The PDK used here is IHP SG13G2 with a modified .lib file: the timing, capacitance and power values were changed, while the .lef, .gds and wire RC files are unchanged. All results below are for the modified .lib, and differ from what the original PDK gives.

**src/rtl/rv32m_muldiv.sv**
```systemverilog
// RV32M multiply/divide unit: two-cycle multiplier plus a 32-step radix-2 restoring divider.
// Optional macro MULDIV_EARLY_OUT_EN lets divide-by-zero and signed-overflow divides skip iterating.
module rv32m_muldiv #(
    parameter int WIDTH = 32
) (
    input  logic             i_clk,
    input  logic             i_rst_n,
    input  logic             i_valid,
    output logic             o_ready,
    input  logic [2:0]       i_op,
    input  logic [WIDTH-1:0] i_rs1,
    input  logic [WIDTH-1:0] i_rs2,
    input  logic             i_flush,
    output logic             o_valid,
    output logic [WIDTH-1:0] o_result
);
    localparam int CW = $clog2(WIDTH);
    localparam logic [WIDTH-1:0] ALL_ONES  = {WIDTH{1'b1}};
    localparam logic [WIDTH-1:0] ZERO      = {WIDTH{1'b0}};
    localparam logic [WIDTH-1:0] MIN_NEG   = {1'b1, {(WIDTH-1){1'b0}}};
    localparam logic [CW-1:0]    LAST_STEP = CW'(WIDTH-1);

    typedef enum logic [1:0] {
        ST_IDLE = 2'd0,
        ST_MUL  = 2'd1,
        ST_DIV  = 2'd2,
        ST_DONE = 2'd3
    } state_t;

    state_t           state_r, fsm_next_s, state_next_s;
    logic             ready_r, valid_r;
    logic [2:0]       op_r;
    logic [WIDTH-1:0] a_r, b_r, q_r, rem_r, res_r, held_r;
    logic [CW-1:0]    count_r;
    logic             accept_s, early_s;
    logic [WIDTH-1:0] dmag_s, q_next_s, rem_next_s;
    logic [WIDTH:0]   rem_shift_s, diff_s;

    function automatic logic [WIDTH-1:0] magnitude(input logic [WIDTH-1:0] v, input logic is_signed);
        if (is_signed && v[WIDTH-1]) begin
            return -v;
        end else begin
            return v;
        end
    endfunction

    // Sign fix-up of the unsigned quotient/remainder; divide-by-zero results are architectural constants.
    function automatic logic [WIDTH-1:0] div_result(input logic is_signed, input logic want_rem,
                                                    input logic [WIDTH-1:0] a, input logic [WIDTH-1:0] b,
                                                    input logic [WIDTH-1:0] q, input logic [WIDTH-1:0] r);
        logic             a_neg, b_neg, dz;
        logic [WIDTH-1:0] quot, rmd;
        a_neg = is_signed & a[WIDTH-1];
        b_neg = is_signed & b[WIDTH-1];
        dz    = (b == ZERO);
        quot  = dz ? ALL_ONES : ((a_neg ^ b_neg) ? -q : q);
        rmd   = dz ? a : (a_neg ? -r : r);
        return want_rem ? rmd : quot;
    endfunction

    function automatic logic [WIDTH-1:0] mul_result(input logic [2:0] op, input logic [WIDTH-1:0] a,
                                                    input logic [WIDTH-1:0] b);
        logic               a_sx, b_sx;
        logic [2*WIDTH-1:0] a_w, b_w, p;
        a_sx = ((op == 3'b001) || (op == 3'b010)) & a[WIDTH-1];
        b_sx = (op == 3'b001) & b[WIDTH-1];
        a_w  = {{WIDTH{a_sx}}, a};
        b_w  = {{WIDTH{b_sx}}, b};
        p    = a_w * b_w;
        if (op[1:0] == 2'b00) begin
            return p[WIDTH-1:0];
        end else begin
            return p[2*WIDTH-1:WIDTH];
        end
    endfunction

    assign accept_s = i_valid & ready_r & ~i_flush;

`ifdef MULDIV_EARLY_OUT_EN
    assign early_s = (i_rs2 == ZERO) | (~i_op[0] & (i_rs1 == MIN_NEG) & (i_rs2 == ALL_ONES));
`else
    assign early_s = 1'b0;
`endif

    // Next-state decode; flush overrides everything, including a same-cycle accept.
    always_comb begin
        fsm_next_s = state_r;
        case (state_r)
            ST_IDLE: begin
                if (accept_s && !i_op[2]) begin
                    fsm_next_s = ST_MUL;
                end else if (accept_s && early_s) begin
                    fsm_next_s = ST_DONE;
                end else if (accept_s) begin
                    fsm_next_s = ST_DIV;
                end else begin
                    fsm_next_s = ST_IDLE;
                end
            end
            ST_MUL:  fsm_next_s = ST_DONE;
            ST_DIV: begin
                if (count_r == LAST_STEP) begin
                    fsm_next_s = ST_DONE;
                end else begin
                    fsm_next_s = ST_DIV;
                end
            end
            ST_DONE: fsm_next_s = ST_IDLE;
            default: fsm_next_s = ST_IDLE;
        endcase
        state_next_s = i_flush ? ST_IDLE : fsm_next_s;
    end

    // One restoring step: shift in the next dividend bit, subtract if it fits.
    always_comb begin
        dmag_s      = magnitude(b_r, ~op_r[0]);
        rem_shift_s = {rem_r, q_r[WIDTH-1]};
        diff_s      = rem_shift_s - {1'b0, dmag_s};
        if (!diff_s[WIDTH]) begin
            rem_next_s = diff_s[WIDTH-1:0];
            q_next_s   = {q_r[WIDTH-2:0], 1'b1};
        end else begin
            rem_next_s = rem_shift_s[WIDTH-1:0];
            q_next_s   = {q_r[WIDTH-2:0], 1'b0};
        end
    end

    // State register with registered ready/valid decoded from the next state.
    always_ff @(posedge i_clk or negedge i_rst_n) begin
        if (!i_rst_n) begin
            state_r <= ST_IDLE;
            ready_r <= 1'b1;
            valid_r <= 1'b0;
        end else begin
            state_r <= state_next_s;
            ready_r <= (state_next_s == ST_IDLE);
            valid_r <= (state_next_s == ST_DONE);
        end
    end

    // Operand capture, divider iteration and result registers.
    always_ff @(posedge i_clk or negedge i_rst_n) begin
        if (!i_rst_n) begin
            op_r    <= 3'd0;
            a_r     <= ZERO;
            b_r     <= ZERO;
            q_r     <= ZERO;
            rem_r   <= ZERO;
            count_r <= {CW{1'b0}};
            res_r   <= ZERO;
            held_r  <= ZERO;
        end else begin
            case (state_r)
                ST_IDLE: begin
                    if (accept_s) begin
                        op_r    <= i_op;
                        a_r     <= i_rs1;
                        b_r     <= i_rs2;
                        q_r     <= magnitude(i_rs1, ~i_op[0]);
                        rem_r   <= ZERO;
                        count_r <= {CW{1'b0}};
                        if (i_op[2] && early_s) begin
                            res_r <= div_result(~i_op[0], i_op[1], i_rs1, i_rs2, MIN_NEG, ZERO);
                        end
                    end
                end
                ST_MUL: res_r <= mul_result(op_r, a_r, b_r);
                ST_DIV: begin
                    q_r     <= q_next_s;
                    rem_r   <= rem_next_s;
                    count_r <= count_r + {{(CW-1){1'b0}}, 1'b1};
                    if (count_r == LAST_STEP) begin
                        res_r <= div_result(~op_r[0], op_r[1], a_r, b_r, q_next_s, rem_next_s);
                    end
                end
                ST_DONE: begin
                    if (!i_flush) begin
                        held_r <= res_r;
                    end
                end
                default: held_r <= held_r;
            endcase
        end
    end

    // A flush in DONE hides the new result and keeps the previously delivered one visible.
    assign o_ready  = ready_r;
    assign o_valid  = valid_r & ~i_flush;
    assign o_result = o_valid ? res_r : held_r;

endmodule

```
**config.mk**
```make
export PLATFORM = ihp-sg13g2
export DESIGN_NAME = rv32m_muldiv
export DESIGN_NICKNAME = d
export VERILOG_FILES = /design/src/rtl/rv32m_muldiv.sv
export SDC_FILE = /design/constraint.sdc
export NUM_CORES = 2
export LEC_CHECK = 0
export BUFFER_PORTS_ARGS = -buffer_cell sg13g2_buf_2
export CAP_MARGIN = 30
export CORE_MARGIN = 20
export CORE_UTILIZATION = 40
export CTS_BUF_LIST = sg13g2_buf_8
export CTS_CLUSTER_DIAMETER = 80
export DETAILED_ROUTE_END_ITERATION = 10
export GPL_TIMING_DRIVEN = 0
export LIB_FILES = /design/modified/sg13g2_stdcell_typ_1p20V_25C.lib
export SYNTH_ARGS = -nofsm -noshare
export SYNTH_HDL_FRONTEND = slang
export SYNTH_SLANG_ARGS = --single-unit
```
**constraint.sdc**
```tcl
create_clock -name i_clk -period 12.4 [get_ports i_clk]
set_clock_uncertainty 0.15 [all_clocks]
set_input_delay 1.24 -clock i_clk [delete_from_list [all_inputs] [get_ports i_clk]]
set_output_delay 1.24 -clock i_clk [all_outputs]
set_load 0.005 [all_outputs]
```
**ihp-sg13g2_excerpts/config.mk**
```make
# Some lines of ihp-sg13g2/config.mk
# The design's config.mk overrides what is set with ?=.
export DONT_USE_CELLS += \
sg13g2_lgcp_1 \
sg13g2_sighold \
sg13g2_slgcp_1 \
sg13g2_dfrbp_2
export IO_PLACER_V ?= Metal2
export IO_PLACER_H ?= Metal3
export MIN_ROUTING_LAYER    ?= Metal2
export MAX_ROUTING_LAYER    ?= Metal5
```
**ihp-sg13g2_excerpts/tech.lef**
```lef
# Some lines of ihp-sg13g2/lef/sg13g2_tech.lef
LAYER Metal2
  TYPE ROUTING ;
  DIRECTION VERTICAL ;
  PITCH 0.48 ;
  WIDTH 0.20 ;
END Metal2
LAYER Metal3
  TYPE ROUTING ;
  DIRECTION HORIZONTAL ;
  PITCH 0.42 ;
  WIDTH 0.20 ;
END Metal3
LAYER Metal4
  TYPE ROUTING ;
  DIRECTION VERTICAL ;
  PITCH 0.48 ;
  WIDTH 0.20 ;
END Metal4
LAYER Metal5
  TYPE ROUTING ;
  DIRECTION HORIZONTAL ;
  PITCH 0.42 ;
  WIDTH 0.20 ;
END Metal5
# Some lines of ihp-sg13g2/lef/sg13g2_stdcell.lef
SITE CoreSite
  CLASS CORE ;
  SIZE 0.48 BY 3.78 ;
END CoreSite
```
**ihp-sg13g2_excerpts/setRC.tcl**
```tcl
# Some lines of ihp-sg13g2/setRC.tcl
# kohm/um and pF/um, for estimates until the routed wires are extracted.
set_layer_rc -layer Metal2 -resistance 2.53519E-03 -capacitance 1.69121E-04
set_layer_rc -layer Metal3 -resistance 1.54329E-03 -capacitance 1.82832E-04
set_layer_rc -layer Metal4 -resistance 6.31424E-04 -capacitance 1.66454E-04
set_layer_rc -layer Metal5 -resistance 6.84051E-04 -capacitance 8.57431E-05
set_wire_rc -signal -resistance 2.07259E-03 -capacitance 1.73072E-04
set_wire_rc -clock -resistance 2.48603E-03 -capacitance 1.44812E-04
```
**ihp-sg13g2_excerpts/modified/cells.lib**
```liberty
/* modified .lib: these are not the original PDK's values */
/* Excerpt of the modified library that the flow read. Cells: for some kinds of gate, the type with
   the most instances after synthesis. Some cells of the worst setup path after layout are included.
   Some of that path's arcs have their delay table, with only the index points near the path's slews
   and loads. Where several tables fit an arc's edges, the slowest sets its delay; tables that set
   no delay on this path are left out. The other tables are samples, cut to their first index
   points. Everything else is left out. */
/* /design/modified/sg13g2_stdcell_typ_1p20V_25C.lib (modified) */
library (sg13g2_stdcell_typ_1p20V_25C) {
  delay_model : table_lookup;
  capacitive_load_unit (1,pf);
  leakage_power_unit : "1pW";
  time_unit : "1ns";
  voltage_unit : "1V";
  input_threshold_pct_fall : 50;
  input_threshold_pct_rise : 50;
  nom_voltage : 1.2;
  output_threshold_pct_fall : 50;
  output_threshold_pct_rise : 50;
  slew_lower_threshold_pct_fall : 20;
  slew_lower_threshold_pct_rise : 20;
  slew_upper_threshold_pct_fall : 80;
  slew_upper_threshold_pct_rise : 80;
  power_lut_template (POWER_7x7ds1) {
    variable_1 : input_transition_time;
    variable_2 : total_output_net_capacitance;
  }
  lu_table_template (TIMING_DELAY_7x7ds1) {
    variable_1 : input_net_transition;
    variable_2 : total_output_net_capacitance;
  }
  cell (sg13g2_a21oi_1) {
    area : 9.072;
    cell_leakage_power : 82.4234;
    pin (Y) {
      direction : "output";
      function : "!((A1*A2)+B1)";
    }
    pin (A1) {
      direction : "input";
      capacitance : 0.00373726;
      rise_capacitance : 0.00370254;
      fall_capacitance : 0.00377198;
    }
    pin (A2) {
      direction : "input";
      capacitance : 0.00378137;
      rise_capacitance : 0.00383882;
      fall_capacitance : 0.00372392;
    }
    pin (B1) {
      direction : "input";
      capacitance : 0.00356908;
      rise_capacitance : 0.00365651;
      fall_capacitance : 0.00348166;
    }
  }
  cell (sg13g2_a22oi_1) {
    area : 10.8486;
    pin (Y) {
      direction : "output";
      function : "!((A1*A2)+(B1*B2))";
      timing () {
        related_pin : "A2";
        timing_sense : negative_unate;
        timing_type : combinational;
        when : "(A1 * B1)";
        cell_fall (TIMING_DELAY_7x7ds1) {
          index_1 ("0.0186, 0.0966");
          index_2 ("0.001, 0.0234, 0.039");
          values ( \
            "0.0817661, 0.242265, 0.35077", \
            "0.132785, 0.305356, 0.41454" \
          );
        }
      }
    }
    pin (A1) {
      direction : "input";
      capacitance : 0.00384848;
      rise_capacitance : 0.00381991;
      fall_capacitance : 0.00387705;
    }
    pin (A2) {
      direction : "input";
      capacitance : 0.00383866;
      rise_capacitance : 0.00390235;
      fall_capacitance : 0.00377497;
    }
    pin (B1) {
      direction : "input";
      capacitance : 0.00376696;
      rise_capacitance : 0.00393706;
      fall_capacitance : 0.00359687;
    }
    pin (B2) {
      direction : "input";
      capacitance : 0.00373908;
      rise_capacitance : 0.0038177;
      fall_capacitance : 0.00366048;
    }
  }
  cell (sg13g2_and2_1) {
    area : 9.072;
    cell_leakage_power : 105.96;
    pin (X) {
      direction : "output";
      function : "(A*B)";
      timing () {
        related_pin : "A";
        timing_sense : positive_unate;
        timing_type : combinational;
        cell_rise (TIMING_DELAY_7x7ds1) {
          index_1 ("0.0186, 0.0966, 0.174");
          index_2 ("0.001, 0.0234");
          values ( \
            "0.0881757, 0.179659", \
            "0.130988, 0.223766", \
            "0.159083, 0.252959" \
          );
        }
      }
    }
    pin (A) {
      direction : "input";
      capacitance : 0.00279682;
      rise_capacitance : 0.00279881;
      fall_capacitance : 0.00279481;
    }
    pin (B) {
      direction : "input";
      capacitance : 0.00278973;
      rise_capacitance : 0.00284845;
      fall_capacitance : 0.00273101;
    }
  }
  cell (sg13g2_buf_1) {
    area : 7.2576;
    cell_leakage_power : 57.3648;
    pin (X) {
      direction : "output";
      function : "A";
    }
    pin (A) {
      direction : "input";
      capacitance : 0.00282924;
      rise_capacitance : 0.00286591;
      fall_capacitance : 0.00279256;
    }
  }
  cell (sg13g2_buf_4) {
    area : 14.5152;
    pin (X) {
      direction : "output";
      function : "A";
      timing () {
        related_pin : "A";
        timing_sense : positive_unate;
        timing_type : combinational;
        cell_rise (TIMING_DELAY_7x7ds1) {
          index_1 ("0.0186, 0.0966, 0.174");
          index_2 ("0.001, 0.0936");
          values ( \
            "0.0765317, 0.15819", \
            "0.121567, 0.204502", \
            "0.153435, 0.239041" \
          );
        }
      }
    }
    pin (A) {
      direction : "input";
      capacitance : 0.00462769;
      rise_capacitance : 0.004824;
      fall_capacitance : 0.00443139;
    }
  }
  cell (sg13g2_dfrbpq_1) {
    area : 48.9888;
    cell_leakage_power : 362.466;
    pin (Q) {
      direction : "output";
      function : "IQ";
    }
    pin (CLK) {
      direction : "input";
      capacitance : 0.00238192;
      rise_capacitance : 0.00255364;
      fall_capacitance : 0.00218159;
    }
    pin (D) {
      direction : "input";
      capacitance : 0.00122087;
      rise_capacitance : 0.0012122;
      fall_capacitance : 0.00122956;
    }
    pin (RESET_B) {
      direction : "input";
      capacitance : 0.00437453;
      rise_capacitance : 0.00438307;
      fall_capacitance : 0.00436741;
    }
    ff (IQ,IQN) {
      clear : "RESET_B'";
      clocked_on : "CLK";
      next_state : "D";
    }
  }
  cell (sg13g2_dfrbpq_2) {
    area : 50.8032;
    pin (Q) {
      direction : "output";
      function : "IQ";
      timing () {
        related_pin : "CLK";
        timing_sense : non_unate;
        timing_type : rising_edge;
        cell_rise (TIMING_DELAY_7x7ds1) {
          index_1 ("0.0186, 0.0966");
          index_2 ("0.001, 0.0468, 0.078, 0.1296");
          values ( \
            "0.27969, 0.399539, 0.472283, 0.591868", \
            "0.342397, 0.462231, 0.534919, 0.654662" \
          );
        }
      }
    }
    pin (CLK) {
      direction : "input";
      capacitance : 0.00238999;
      rise_capacitance : 0.002562;
      fall_capacitance : 0.00218931;
    }
    pin (D) {
      direction : "input";
      capacitance : 0.00122402;
      rise_capacitance : 0.00121546;
      fall_capacitance : 0.00123259;
    }
    pin (RESET_B) {
      direction : "input";
      capacitance : 0.00441242;
      rise_capacitance : 0.00442133;
      fall_capacitance : 0.004405;
    }
    ff (IQ,IQN) {
      clear : "RESET_B'";
      clocked_on : "CLK";
      next_state : "D";
    }
  }
  cell (sg13g2_inv_1) {
    area : 5.4432;
    cell_leakage_power : 37.1719;
    pin (Y) {
      direction : "output";
      function : "!(A)";
      timing () {
        related_pin : "A";
        timing_sense : negative_unate;
        timing_type : combinational;
        cell_rise (TIMING_DELAY_7x7ds1) {
          index_1 ("0.0186, 0.0966");
          index_2 ("0.001, 0.0234");
          values ( \
            "0.0361939, 0.149419", \
            "0.0701068, 0.224187" \
          );
        }
      }
    }
    pin (A) {
      direction : "input";
      capacitance : 0.00252336;
      rise_capacitance : 0.0025689;
      fall_capacitance : 0.00247782;
    }
  }
  cell (sg13g2_mux2_1) {
    area : 18.144;
    cell_leakage_power : 184.754;
    pin (X) {
      direction : "output";
      function : "(!S*A0)+(S*A1)";
      timing () {
        related_pin : "A0";
        timing_sense : positive_unate;
        timing_type : combinational;
        cell_rise (TIMING_DELAY_7x7ds1) {
          index_1 ("0.0186, 0.0966, 0.174");
          index_2 ("0.001, 0.0234");
          values ( \
            "0.0956479, 0.181146", \
            "0.138643, 0.224544", \
            "0.167901, 0.254883" \
          );
        }
      }
    }
    pin (A0) {
      direction : "input";
      capacitance : 0.00225225;
      rise_capacitance : 0.00228664;
      fall_capacitance : 0.00221784;
    }
    pin (A1) {
      direction : "input";
      capacitance : 0.00233653;
      rise_capacitance : 0.00237079;
      fall_capacitance : 0.00230228;
    }
    pin (S) {
      direction : "input";
      capacitance : 0.00409075;
      rise_capacitance : 0.00412824;
      fall_capacitance : 0.00405326;
    }
  }
  cell (sg13g2_nand2_1) {
    area : 7.2576;
    cell_leakage_power : 49.5598;
    pin (Y) {
      direction : "output";
      function : "!(A*B)";
      timing () {
        related_pin : "A";
        timing_sense : negative_unate;
        timing_type : combinational;
        cell_rise (TIMING_DELAY_7x7ds1) {
          index_1 ("0.0186, 0.0966");
          index_2 ("0.001, 0.0234, 0.039");
          values ( \
            "0.031578, 0.120736, 0.180833", \
            "0.0607508, 0.180023, 0.242264" \
          );
        }
      }
      internal_power () {
        related_pin : "B";
        rise_power (POWER_7x7ds1) {
          index_1 ("0.0186, 0.0966, 0.174");
          index_2 ("0.001, 0.0234");
          values ( \
            "0.00333758, 0.00359002", \
            "0.00307656, 0.0033571", \
            "0.00327562, 0.00325159" \
          );
        }
      }
    }
    pin (A) {
      direction : "input";
      capacitance : 0.00346312;
      rise_capacitance : 0.00351317;
      fall_capacitance : 0.00341306;
    }
    pin (B) {
      direction : "input";
      capacitance : 0.00357374;
      rise_capacitance : 0.00371524;
      fall_capacitance : 0.00343224;
    }
  }
  cell (sg13g2_nor2_1) {
    area : 7.2576;
    cell_leakage_power : 40.6325;
    pin (Y) {
      direction : "output";
      function : "!(A+B)";
    }
    pin (A) {
      direction : "input";
      capacitance : 0.00288865;
      rise_capacitance : 0.00286157;
      fall_capacitance : 0.00291572;
    }
    pin (B) {
      direction : "input";
      capacitance : 0.00277311;
      rise_capacitance : 0.00284313;
      fall_capacitance : 0.00270307;
    }
  }
  cell (sg13g2_nor4_2) {
    area : 21.7728;
    pin (Y) {
      direction : "output";
      function : "!(A+B+C+D)";
      timing () {
        related_pin : "A";
        timing_sense : negative_unate;
        timing_type : combinational;
        cell_fall (TIMING_DELAY_7x7ds1) {
          index_1 ("0.174, 0.3294, 0.6408");
          index_2 ("0.001, 0.0468, 0.078");
          values ( \
            "0.151015, 0.312351, 0.390925", \
            "0.204201, 0.418946, 0.516775", \
            "0.276633, 0.575362, 0.70789" \
          );
        }
      }
    }
    pin (A) {
      direction : "input";
      capacitance : 0.00547094;
      rise_capacitance : 0.00540773;
      fall_capacitance : 0.00553413;
    }
    pin (B) {
      direction : "input";
      capacitance : 0.0054313;
      rise_capacitance : 0.00541482;
      fall_capacitance : 0.00544778;
    }
    pin (C) {
      direction : "input";
      capacitance : 0.00538846;
      rise_capacitance : 0.00541514;
      fall_capacitance : 0.00536177;
    }
    pin (D) {
      direction : "input";
      capacitance : 0.00525727;
      rise_capacitance : 0.00543275;
      fall_capacitance : 0.0050818;
    }
  }
  cell (sg13g2_o21ai_1) {
    area : 9.072;
    cell_leakage_power : 84.8488;
    pin (Y) {
      direction : "output";
      function : "!((A1+A2)*B1)";
      timing () {
        related_pin : "A1";
        timing_sense : negative_unate;
        timing_type : combinational;
        cell_fall (TIMING_DELAY_7x7ds1) {
          index_1 ("0.174, 0.3294");
          index_2 ("0.001, 0.0234, 0.039");
          values ( \
            "0.149211, 0.342455, 0.454928", \
            "0.18504, 0.422551, 0.547719" \
          );
        }
      }
      internal_power () {
        related_pin : "B1";
        rise_power (POWER_7x7ds1) {
          index_1 ("0.0186, 0.0966");
          index_2 ("0.001, 0.0234, 0.039");
          values ( \
            "0.00220946, 0.00287948, 0.00286953", \
            "0.00200937, 0.00257155, 0.00262239" \
          );
        }
      }
    }
    pin (A1) {
      direction : "input";
      capacitance : 0.00286582;
      rise_capacitance : 0.00294455;
      fall_capacitance : 0.00278708;
    }
    pin (A2) {
      direction : "input";
      capacitance : 0.00283951;
      rise_capacitance : 0.00299841;
      fall_capacitance : 0.00268061;
    }
    pin (B1) {
      direction : "input";
      capacitance : 0.00272819;
      rise_capacitance : 0.00280468;
      fall_capacitance : 0.00265169;
    }
  }
  cell (sg13g2_or2_1) {
    area : 9.072;
    cell_leakage_power : 74.6817;
    pin (X) {
      direction : "output";
      function : "(A+B)";
      timing () {
        related_pin : "A";
        timing_sense : positive_unate;
        timing_type : combinational;
        cell_rise (TIMING_DELAY_7x7ds1) {
          index_1 ("0.0186, 0.0966, 0.174");
          index_2 ("0.001, 0.0234, 0.039");
          values ( \
            "0.105406, 0.228778, 0.309997", \
            "0.174902, 0.299252, 0.380571", \
            "0.219719, 0.345696, 0.426938" \
          );
        }
      }
    }
    pin (A) {
      direction : "input";
      capacitance : 0.00227125;
      rise_capacitance : 0.00226256;
      fall_capacitance : 0.00227993;
    }
    pin (B) {
      direction : "input";
      capacitance : 0.00211335;
      rise_capacitance : 0.00216104;
      fall_capacitance : 0.00206565;
    }
  }
  cell (sg13g2_xnor2_1) {
    area : 14.5152;
    cell_leakage_power : 153.866;
    pin (Y) {
      direction : "output";
      function : "!(A^B)";
      timing () {
        related_pin : "A";
        timing_sense : non_unate;
        timing_type : combinational;
        cell_fall (TIMING_DELAY_7x7ds1) {
          index_1 ("0.0966, 0.174, 0.3294");
          index_2 ("0.001, 0.0234");
          values ( \
            "0.0979888, 0.229277", \
            "0.121846, 0.269757", \
            "0.154791, 0.33677" \
          );
        }
      }
      internal_power () {
        related_pin : "B";
        rise_power (POWER_7x7ds1) {
          index_1 ("0.0186, 0.0966");
          index_2 ("0.001, 0.0234, 0.039");
          values ( \
            "0.0103411, 0.0102981, 0.0100635", \
            "0.00990271, 0.0101077, 0.0100579" \
          );
        }
      }
    }
    pin (A) {
      direction : "input";
      capacitance : 0.00663371;
      rise_capacitance : 0.00667288;
      fall_capacitance : 0.00659455;
    }
    pin (B) {
      direction : "input";
      capacitance : 0.00600421;
      rise_capacitance : 0.00602934;
      fall_capacitance : 0.00597907;
    }
  }
}
```
(results with the modified .lib)
; ---- Word level (Yosys, flattened, before mapping)
; Cells that the tools add are included.
[totals]
ff_bits = 204
latch_bits = 0
ram_bits = 0
rom_bits = 0
in_bits = 71
output_inout_bits = 34
word_cells = 77
memories = 0
[op_classes]
addsub = 6
mul = 1
div = 0
n_lt_le_gt_ge = 0
n_eq_ne = 9
shifts = 0
mux = 24
bitwise = 11
n_reduce_logical = 15
[ops]
columns = op, n
row1 = $mux W32, 13
row2 = $pmux W32 S2, 3
row3 = $neg A32 Y32, 4
row4 = $mul A33 B33 Y64, 1
row5 = $sub A33 B32 Y33, 1
row6 = $logic_not A32 Y1, 1
row7 = $pmux W5 S2, 1
row8 = $pmux W2 S4, 1
row9 = $reduce_and A2 Y1, 4
row10 = $and A1 B1 Y1, 7
row11 = $eq A2 B2 Y1 const B, 3
row12 = $logic_not A2 Y1, 3
row13 = $mux W2, 3
row14 = $add A5 B1 Y5 const B, 1
row15 = $eq A5 B5 Y1 const B, 1
row16 = $mux W5, 1
row17 = $ne A2 B2 Y1 const B, 2
row18 = $reduce_bool A2 Y1, 2
row19 = $eq A3 B1 Y1 const B, 1
row20 = $eq A3 B2 Y1 const B, 1
row21 = $logic_and A1 B1 Y1, 3
row22 = $not A1 Y1, 3
row23 = $eq A2 B1 Y1 const B, 1
row24 = $mux W1, 2
row25 = 3 further kinds, 3

; ---- Depth between registers and ports, before layout
[logic_depth]
depth_word = 11
depth_mapped = 56
mapped_depth_nobuf = 38

; ---- Least setup slack after synthesis
; OpenSTA, ideal clock, no wires.
[synth_path]
path_kind = reg2reg
start = register b_r[2]
end = register res_r[30]
setup_time_ps = 250
arrival_time_ps = 9462
required_time_ps = 12000
setup_slack_ps = 2538
path_stages_with_launch = 43
path_buffers = 5
period_less_slack_ps = 9862
path_cell_list = dfrbpq_1 > buf_16 > buf_16 > buf_8 > buf_8 > nand2_1 > xor2_1 > xor2_1 > a21o_1 > a221oi_1 > xnor2_1 > xor2_1 > xnor2_1 > nor2_2 > a21o_1 > a221oi_1 > nand2_1 > xnor2_1 > [... 7 more ...] > a21oi_2 > a221oi_1 > or2_1 > a21oi_2 > or2_1 > buf_4 > and4_2 > or3_1 > a22oi_1 > a221oi_1 > nor4_2 > a221oi_1 > o21ai_1 > a22oi_1 > o21ai_1 > a21oi_2 > xnor2_1 > a21oi_2
[synth_between]
elab_chain_len = 10
word_cells_on_any_way = 17
classes_between = 4 x add/sub / 1 x mul / 11 x mux / 1 x reduce/logical
[synth_rtl]
columns = element, line
row1 = start: declaration, 33  ; logic [WIDTH-1:0] a_r, b_r, q_r, rem_r, res_r, held_r;
row2 = start signal: assignment, 158  ; b_r <= i_rs2;
row3 = $neg A32 Y32, 41  ; return -v;
row4 = $mux W32, 40  ; if (is_signed && v[WIDTH-1]) begin
row5 = $sub A33 B32 Y33, 118  ; diff_s = rem_shift_s - {1'b0, dmag_s};
row6 = $mux W1 / $mux W32 (equally long branches), 119  ; if (!diff_s[WIDTH]) begin
row7 = $neg A32 Y32 (on tied branches), "56, 57"
row8 = $mux W32 (on tied branches) (2 in series), "56, 57"
row9 = $mux W32, 58  ; return want_rem ? rmd : quot;
row10 = $mux W32, 172  ; if (count_r == LAST_STEP) begin
row11 = $pmux W32 S2 (*), 153  ; case (state_r)
row12 = end signal: assignment, 163  ; res_r <= div_result(~i_op[0], i_op[1], i_rs1, i_rs2, MIN_NEG, ZERO);
row13 = end signal: assignment, 167  ; ST_MUL: res_r <= mul_result(op_r, a_r, b_r);
row14 = end signal: assignment, 173  ; res_r <= div_result(~op_r[0], op_r[1], a_r, b_r, q_next_s, rem_next_s);
row15 = end: declaration, 33
; Mark *: on every way between the ends. The rest lies on a longest branch, timed or not. The select of a mux whose other input is x is not followed.
; A chain may end at the register's enable or synchronous reset.

; ---- Worst setup path in the final report
[layout_path]
start = register a_r[22]
end = register res_r[28]
[layout_between]
elab_chain_len = 3
[layout_rtl]
columns = element, line
row1 = start: declaration, 33
row2 = start signal: assignment, 157  ; a_r <= i_rs1;
row3 = $mul A33 B33 Y64, 69  ; p = a_w * b_w;
row4 = $mux W32, 70  ; if (op[1:0] == 2'b00) begin
row5 = $pmux W32 S2, 153
; No other way between the ends.

; ---- Use of the excerpt's cells after synthesis
[synth_cells_by_type]
columns = lib_cell, n, total_area_um2
row1 = nand2_1, 1862, 13513.7
row2 = xnor2_1, 1832, 26591.8
row3 = o21ai_1, 1209, 10968.0
row4 = buf_1, 1020, 7402.8
row5 = nor2_1, 782, 5675.4
row6 = a21oi_1, 717, 6504.6
row7 = a22oi_1, 353, 3829.6
row8 = and2_1, 310, 2812.3
row9 = inv_1, 258, 1404.3
row10 = or2_1, 237, 2150.1
row11 = dfrbpq_1, 204, 9993.7
row12 = mux2_1, 172, 3120.8
row13 = buf_4, 153, 2220.8
row14 = nor4_2, 11, 239.5
row15 = other types (30), 2743, 34889.1
row16 = total, 11863, 131316.6

; ---- Slew, load and delay along the final worst setup path
; With extracted wires. A load is pins plus wire; the timer also models wire resistance, so a delay can differ from the table's value at that load.
[layout_launch]
path_kind = reg2reg
launch_clk_at_ns = 0.3576
[layout_arcs]
columns = lib_cell, pins, edge_in_out, wire_delay_in_ns, input_transition_ns, load_cap_pF, arc_delay_ns, t_out_ns
row1 = dfrbpq_2, CLK to Q, rise to rise, 0.0000, 0.0374, 0.0587, 0.4403, 0.7979
row2 = buf_2, A to X, rise to rise, 0.0048, 0.2097, 0.0239, 0.1755, 0.9782
row3 = buf_4, A to X, rise to rise, 0.0004, 0.0686, 0.0363, 0.1365, 1.1152
row4 = buf_2, A to X, rise to rise, 0.0001, 0.0566, 0.0715, 0.1933, 1.3086
row5 = buf_8, A to X, rise to rise, 0.0011, 0.1638, 0.0259, 0.1350, 1.4447
row6 = buf_2, A to X, rise to rise, 0.0003, 0.0352, 0.0657, 0.1732, 1.6183
row7 = buf_4, A to X, rise to rise, 0.0010, 0.1511, 0.0482, 0.1863, 1.8056
row8 = buf_4, A to X, rise to rise, 0.0006, 0.0717, 0.0780, 0.1745, 1.9807
row9 = buf_2, A to X, rise to rise, 0.0035, 0.1007, 0.0141, 0.1243, 2.1085
row10 = buf_2, A to X, rise to rise, 0.0001, 0.0452, 0.0722, 0.1880, 2.2966
row11 = a22oi_1, B1 to Y, rise to fall, 0.0012, 0.1652, 0.0075, 0.1916, 2.4894
row12 = o21ai_1, A2 to Y, fall to rise, 0.0001, 0.1548, 0.0465, 0.7260, 3.2154
row13 = [... 33 more ...], -, -, -, -, -, -, -
row14 = a22oi_1, A2 to Y, rise to fall, 0.0000, 0.0730, 0.0046, 0.1445, 9.9232
row15 = buf_2, A to X, fall to fall, 0.0000, 0.0985, 0.0268, 0.1433, 10.0665
row16 = a221oi_1, C1 to Y, fall to rise, 0.0014, 0.0589, 0.0067, 0.2000, 10.2679
row17 = nor4_2, A to Y, rise to fall, 0.0000, 0.2707, 0.0045, 0.1990, 10.4669
row18 = buf_2, A to X, fall to fall, 0.0000, 0.1334, 0.0259, 0.1544, 10.6214
row19 = a221oi_1, C1 to Y, fall to rise, 0.0007, 0.0585, 0.0043, 0.1699, 10.7920
row20 = o21ai_1, A1 to Y, rise to fall, 0.0000, 0.2095, 0.0045, 0.1894, 10.9814
row21 = buf_2, A to X, fall to fall, 0.0000, 0.1110, 0.0121, 0.1264, 11.1078
row22 = a22oi_1, B2 to Y, fall to rise, 0.0003, 0.0362, 0.0127, 0.2115, 11.3196
row23 = xnor2_1, A to Y, rise to fall, 0.0002, 0.2562, 0.0156, 0.2472, 11.5669
row24 = nor3_1, C to Y, fall to rise, 0.0004, 0.1679, 0.0086, 0.3116, 11.8789
row25 = nor4_2, D to Y, rise to fall, 0.0001, 0.3108, 0.0047, 0.1531, 12.0321
[layout_path_end]
arrival_time_ns = 12.0321
required_time_ns = 12.3300
setup_slack_ns = 0.2979

(results with the modified .lib)
==> results.py <==
metrics = {
    "drt": {
        "antenna_left": 0,
        "wl_metal3_mm": 198.4,
        "wl_per_cell_um": 34.98,
        "wl_metal4_mm": 65.09,
        "vias": 88270,
        "drt_iter0_drc": 8247,
        "drt_first_pass_iters": 5,
        "avgViaCountPerCell": 6.711,
        "wl_metal2_mm": 183.8,
        "wl_mm": 460.2,
        "drc": 0,
    },
    "global_route": {
        "grt_max_degree": 9,
        "overflow": 0,
        "grt_pass1_vias": 78820,
        "grtUsageTotal": 0.1488,
        "grt_pass1_wl_mm": 631.9,
        "antenna_found_initial": 4,
    },
    "cells_and_area": {
        "syn_to_final_growth_pct": 10.10,
        "drive_above_1_share": 0.1159,
        "nets": 13210,
        "design_area_um2": 144600,
        "n_fill_cell": 21280,
    },
    "clock_network": {
        "cts_buffers": 39,
        "cts_buffer_depth": 3,
        "clock_latency_ns": 0.36,
        "tritoncts": "done",
        "cts_max_level": 3,
        "root_buffer": "buf_8",
        "clkTransAtPathRegs_ns": 0.04,
        "hold_buffers": 0,
        "cts.sinks": 204,
    },
    "floorplanning": {
        "io_pins": 105,
        "taps": 0,
        "start_util": 0.4045,
        "die_w_um": 613.0,
        "die_h_um": 613.0,
        "core-area_um2": 324700,
        "dieArea_um2": 375800,
        "rows": 150,
    },
    "timing": {
        "slew_headroom": 0.5564,
        "finalSetupViolations": 0,
        "fmax_ghz": 0.08263,
        "finalMaxSlewViolations": 0,
        "hold_violations": 0,
        "tightest_slew_ns": 1.112,
        "fin_crit_sh": 0.9760,
        "drv_fanout": 0,
        "min_period_ns": 12.10,
    },
    "critical_path": {
        "slowest_delay_ns": 0.73,
        "worstPathArrival_ns": 12.03,
        "cp_max_fo": 8,
        "cp-end-kind": "flop",
        "slowest_stage": "o21ai_1",
        "cp-start-kind": "flop",
        "required_ns": 12.33,
        "criticalPathCategory": "reg2reg",
        "cp_common_cell": "buf_2",
    },
    "logic_synthesis": {
        "yosys.area.top_type": "xnor2_1",
        "ys_types": 44,
        "synth_compound_area_frac": 0.2040,
        "yosysTopAreaCellShare": 0.2025,
        "netlist_instances": 11860,
        "ys_seq_elements": 204,
        "synth_comb_area_leader": "simple AND/OR/NAND/NOR gates",
        "synth.area.top_cells": "xnor2_1, nand2_1, o21ai_1",
        "synth-seq-area-share": 0.07610,
        "synth_simple_gate_area_frac": 0.2935,
        "netlist_area_um2": 131300,
        "avgSynthCellArea_um2": 11.07,
        "synth_top_cells_by_count": "nand2_1, xnor2_1, o21ai_1",
        "yosysWarnings": 1,
        "synth_xor_area_frac": 0.2697,
        "synth_most_common_cell": "nand2_1",
        "syn-num-nets": 11930,
        "muxShareOfSynthArea": 0.02377,
        "synth_ff_type": "dfrbpq_1",
    },
    "run_status": {
        "status": "complete, no violations",
    },
    "flow_run": {
        "maxCapViolCount": 0,
    },
    "place": {
        "hpwlAfterDp_mm": 393.4,
        "placed_area_um2": 136800,
        "gp_congestion": 0.6392,
        "numPortBuffers": 103,
    },
    "min_path": {
        "hold_class": "reg2reg",
    },
}
final timing paths:
path | slack [ns] | from | cells past startpoint | end
worst min-delay path | 0.34 | held_r[20] | 1 | held_r[20]
min in group asynchronous | 1.48 | i_rst_n | 3 | a_r[29]
max in group asynchronous | 9.54 | i_rst_n | 7 | res_r[27]
worst max register to register | 0.30 | a_r[22] | 56 | res_r[28]
worst max-delay path | 0.30 | a_r[22] | 56 | res_r[28]
worst min register to register | 0.34 | held_r[20] | 1 | held_r[20]
per-layer routing:
layer	up-vias	GRT usage	share of wire
Metal4	648	0.03385	0.14
Metal1	41630	-	-
Metal2	40400	0.3189	0.40
Metal3	5594	0.2408	0.43
Metal5	-	0.01034	0.028
flip-flops by register name, summed over array words and instances (netlist names):
register / flops
valid_r: 1
b_r: 32
res_r: 32
rem_r: 32
a_r: 32
q_r: 32
held_r: 32
op_r: 3
o_ready: 1
count_r: 5
state_r: 2
kinds of logic after synthesis:
| family | after synthesis |
|---|---|
| AND/OR/NAND/NOR | 4571 |
| AO/OA/AOI/OAI | 2690 |
| XOR/XNOR | 2440 |
| multiplexers | 172 |
| flip-flops | 204 |
| buffers and inverters | 1786 |
cell type report:
| cell class | count | area (um^2) | share of cell area |
|---|---|---|---|
| Clock inverter | 8 | 65.32 | 0.0004517 |
| Antenna cell | 2 | 10.89 | 0.00007529 |
| Clock buffer | 43 | 1014 | 0.007015 |
| Buffer | 1517 | 16080 | 0.1112 |
| Sequential cell | 204 | 10030 | 0.06938 |
| Inverter | 268 | 1535 | 0.01062 |
| Timing Repair Buffer | 1239 | 10860 | 0.07508 |
| Multi-Input combinational cell | 9873 | 105000 | 0.7262 |
stage by stage:
step                      std cells  TNS, ns    util  setup slack, ns  hold WS [ns]
final                         13150        0  0.4453           0.2979        0.3383
after CTS                     12830        0  0.4315         0.003693        0.3454
after detailed placement      12580   -48.03  0.4212           -3.460        0.3278
after global placement        11970   -11.84  0.4074           -1.791        0.3234
after global routing          13150  -0.4410  0.4453          -0.1165        0.3593
after floorplan               11860        0       -            2.538        0.3080
worst max-delay path, delay by kind of cell (launching register included):
family / cells / cell delay, ns
buffers and inverters: 22 / 3.39
AO/OA/AOI/OAI: 12 / 2.83
flip-flops: 1 / 0.44
AND/OR/NAND/NOR: 12 / 2.80
XOR/XNOR: 10 / 2.16
cell usage in the layout, fill, tap and decap left out, drive strengths merged, types with 34 or more instances in the layout:
master  synthesis  layout
or3            66      66
o21ai        1209    1209
a21oi         750     750
nand2b        200     200
a221oi        114     114
buf          1518    2799
or2           238     238
nand3         221     221
a22oi         353     353
xnor2        1832    1832
nand3b         34      34
dfrbpq        204     204
mux2          172     172
and2          311     311
xor2          608     608
a21o          264     264
nor2b         150     150
nor4           68      68
and3           76      76
nand4         253     253
nor2          801     801
nor3          220     220
nand2        1884    1884
inv           268     276
timing repair:
item | in CTS | in global routing
pin swaps | 166 | 457
gates cloned | 0 | 0
hold endpoints to repair | 0 | 0
setup buffers | 190 | 328
gates resized for setup | 197 | 485
setup endpoints to repair | 31 | 13
Power is not shown: default switching activity piles up to over one toggle a cycle in this logic, so the estimate is an artifact.
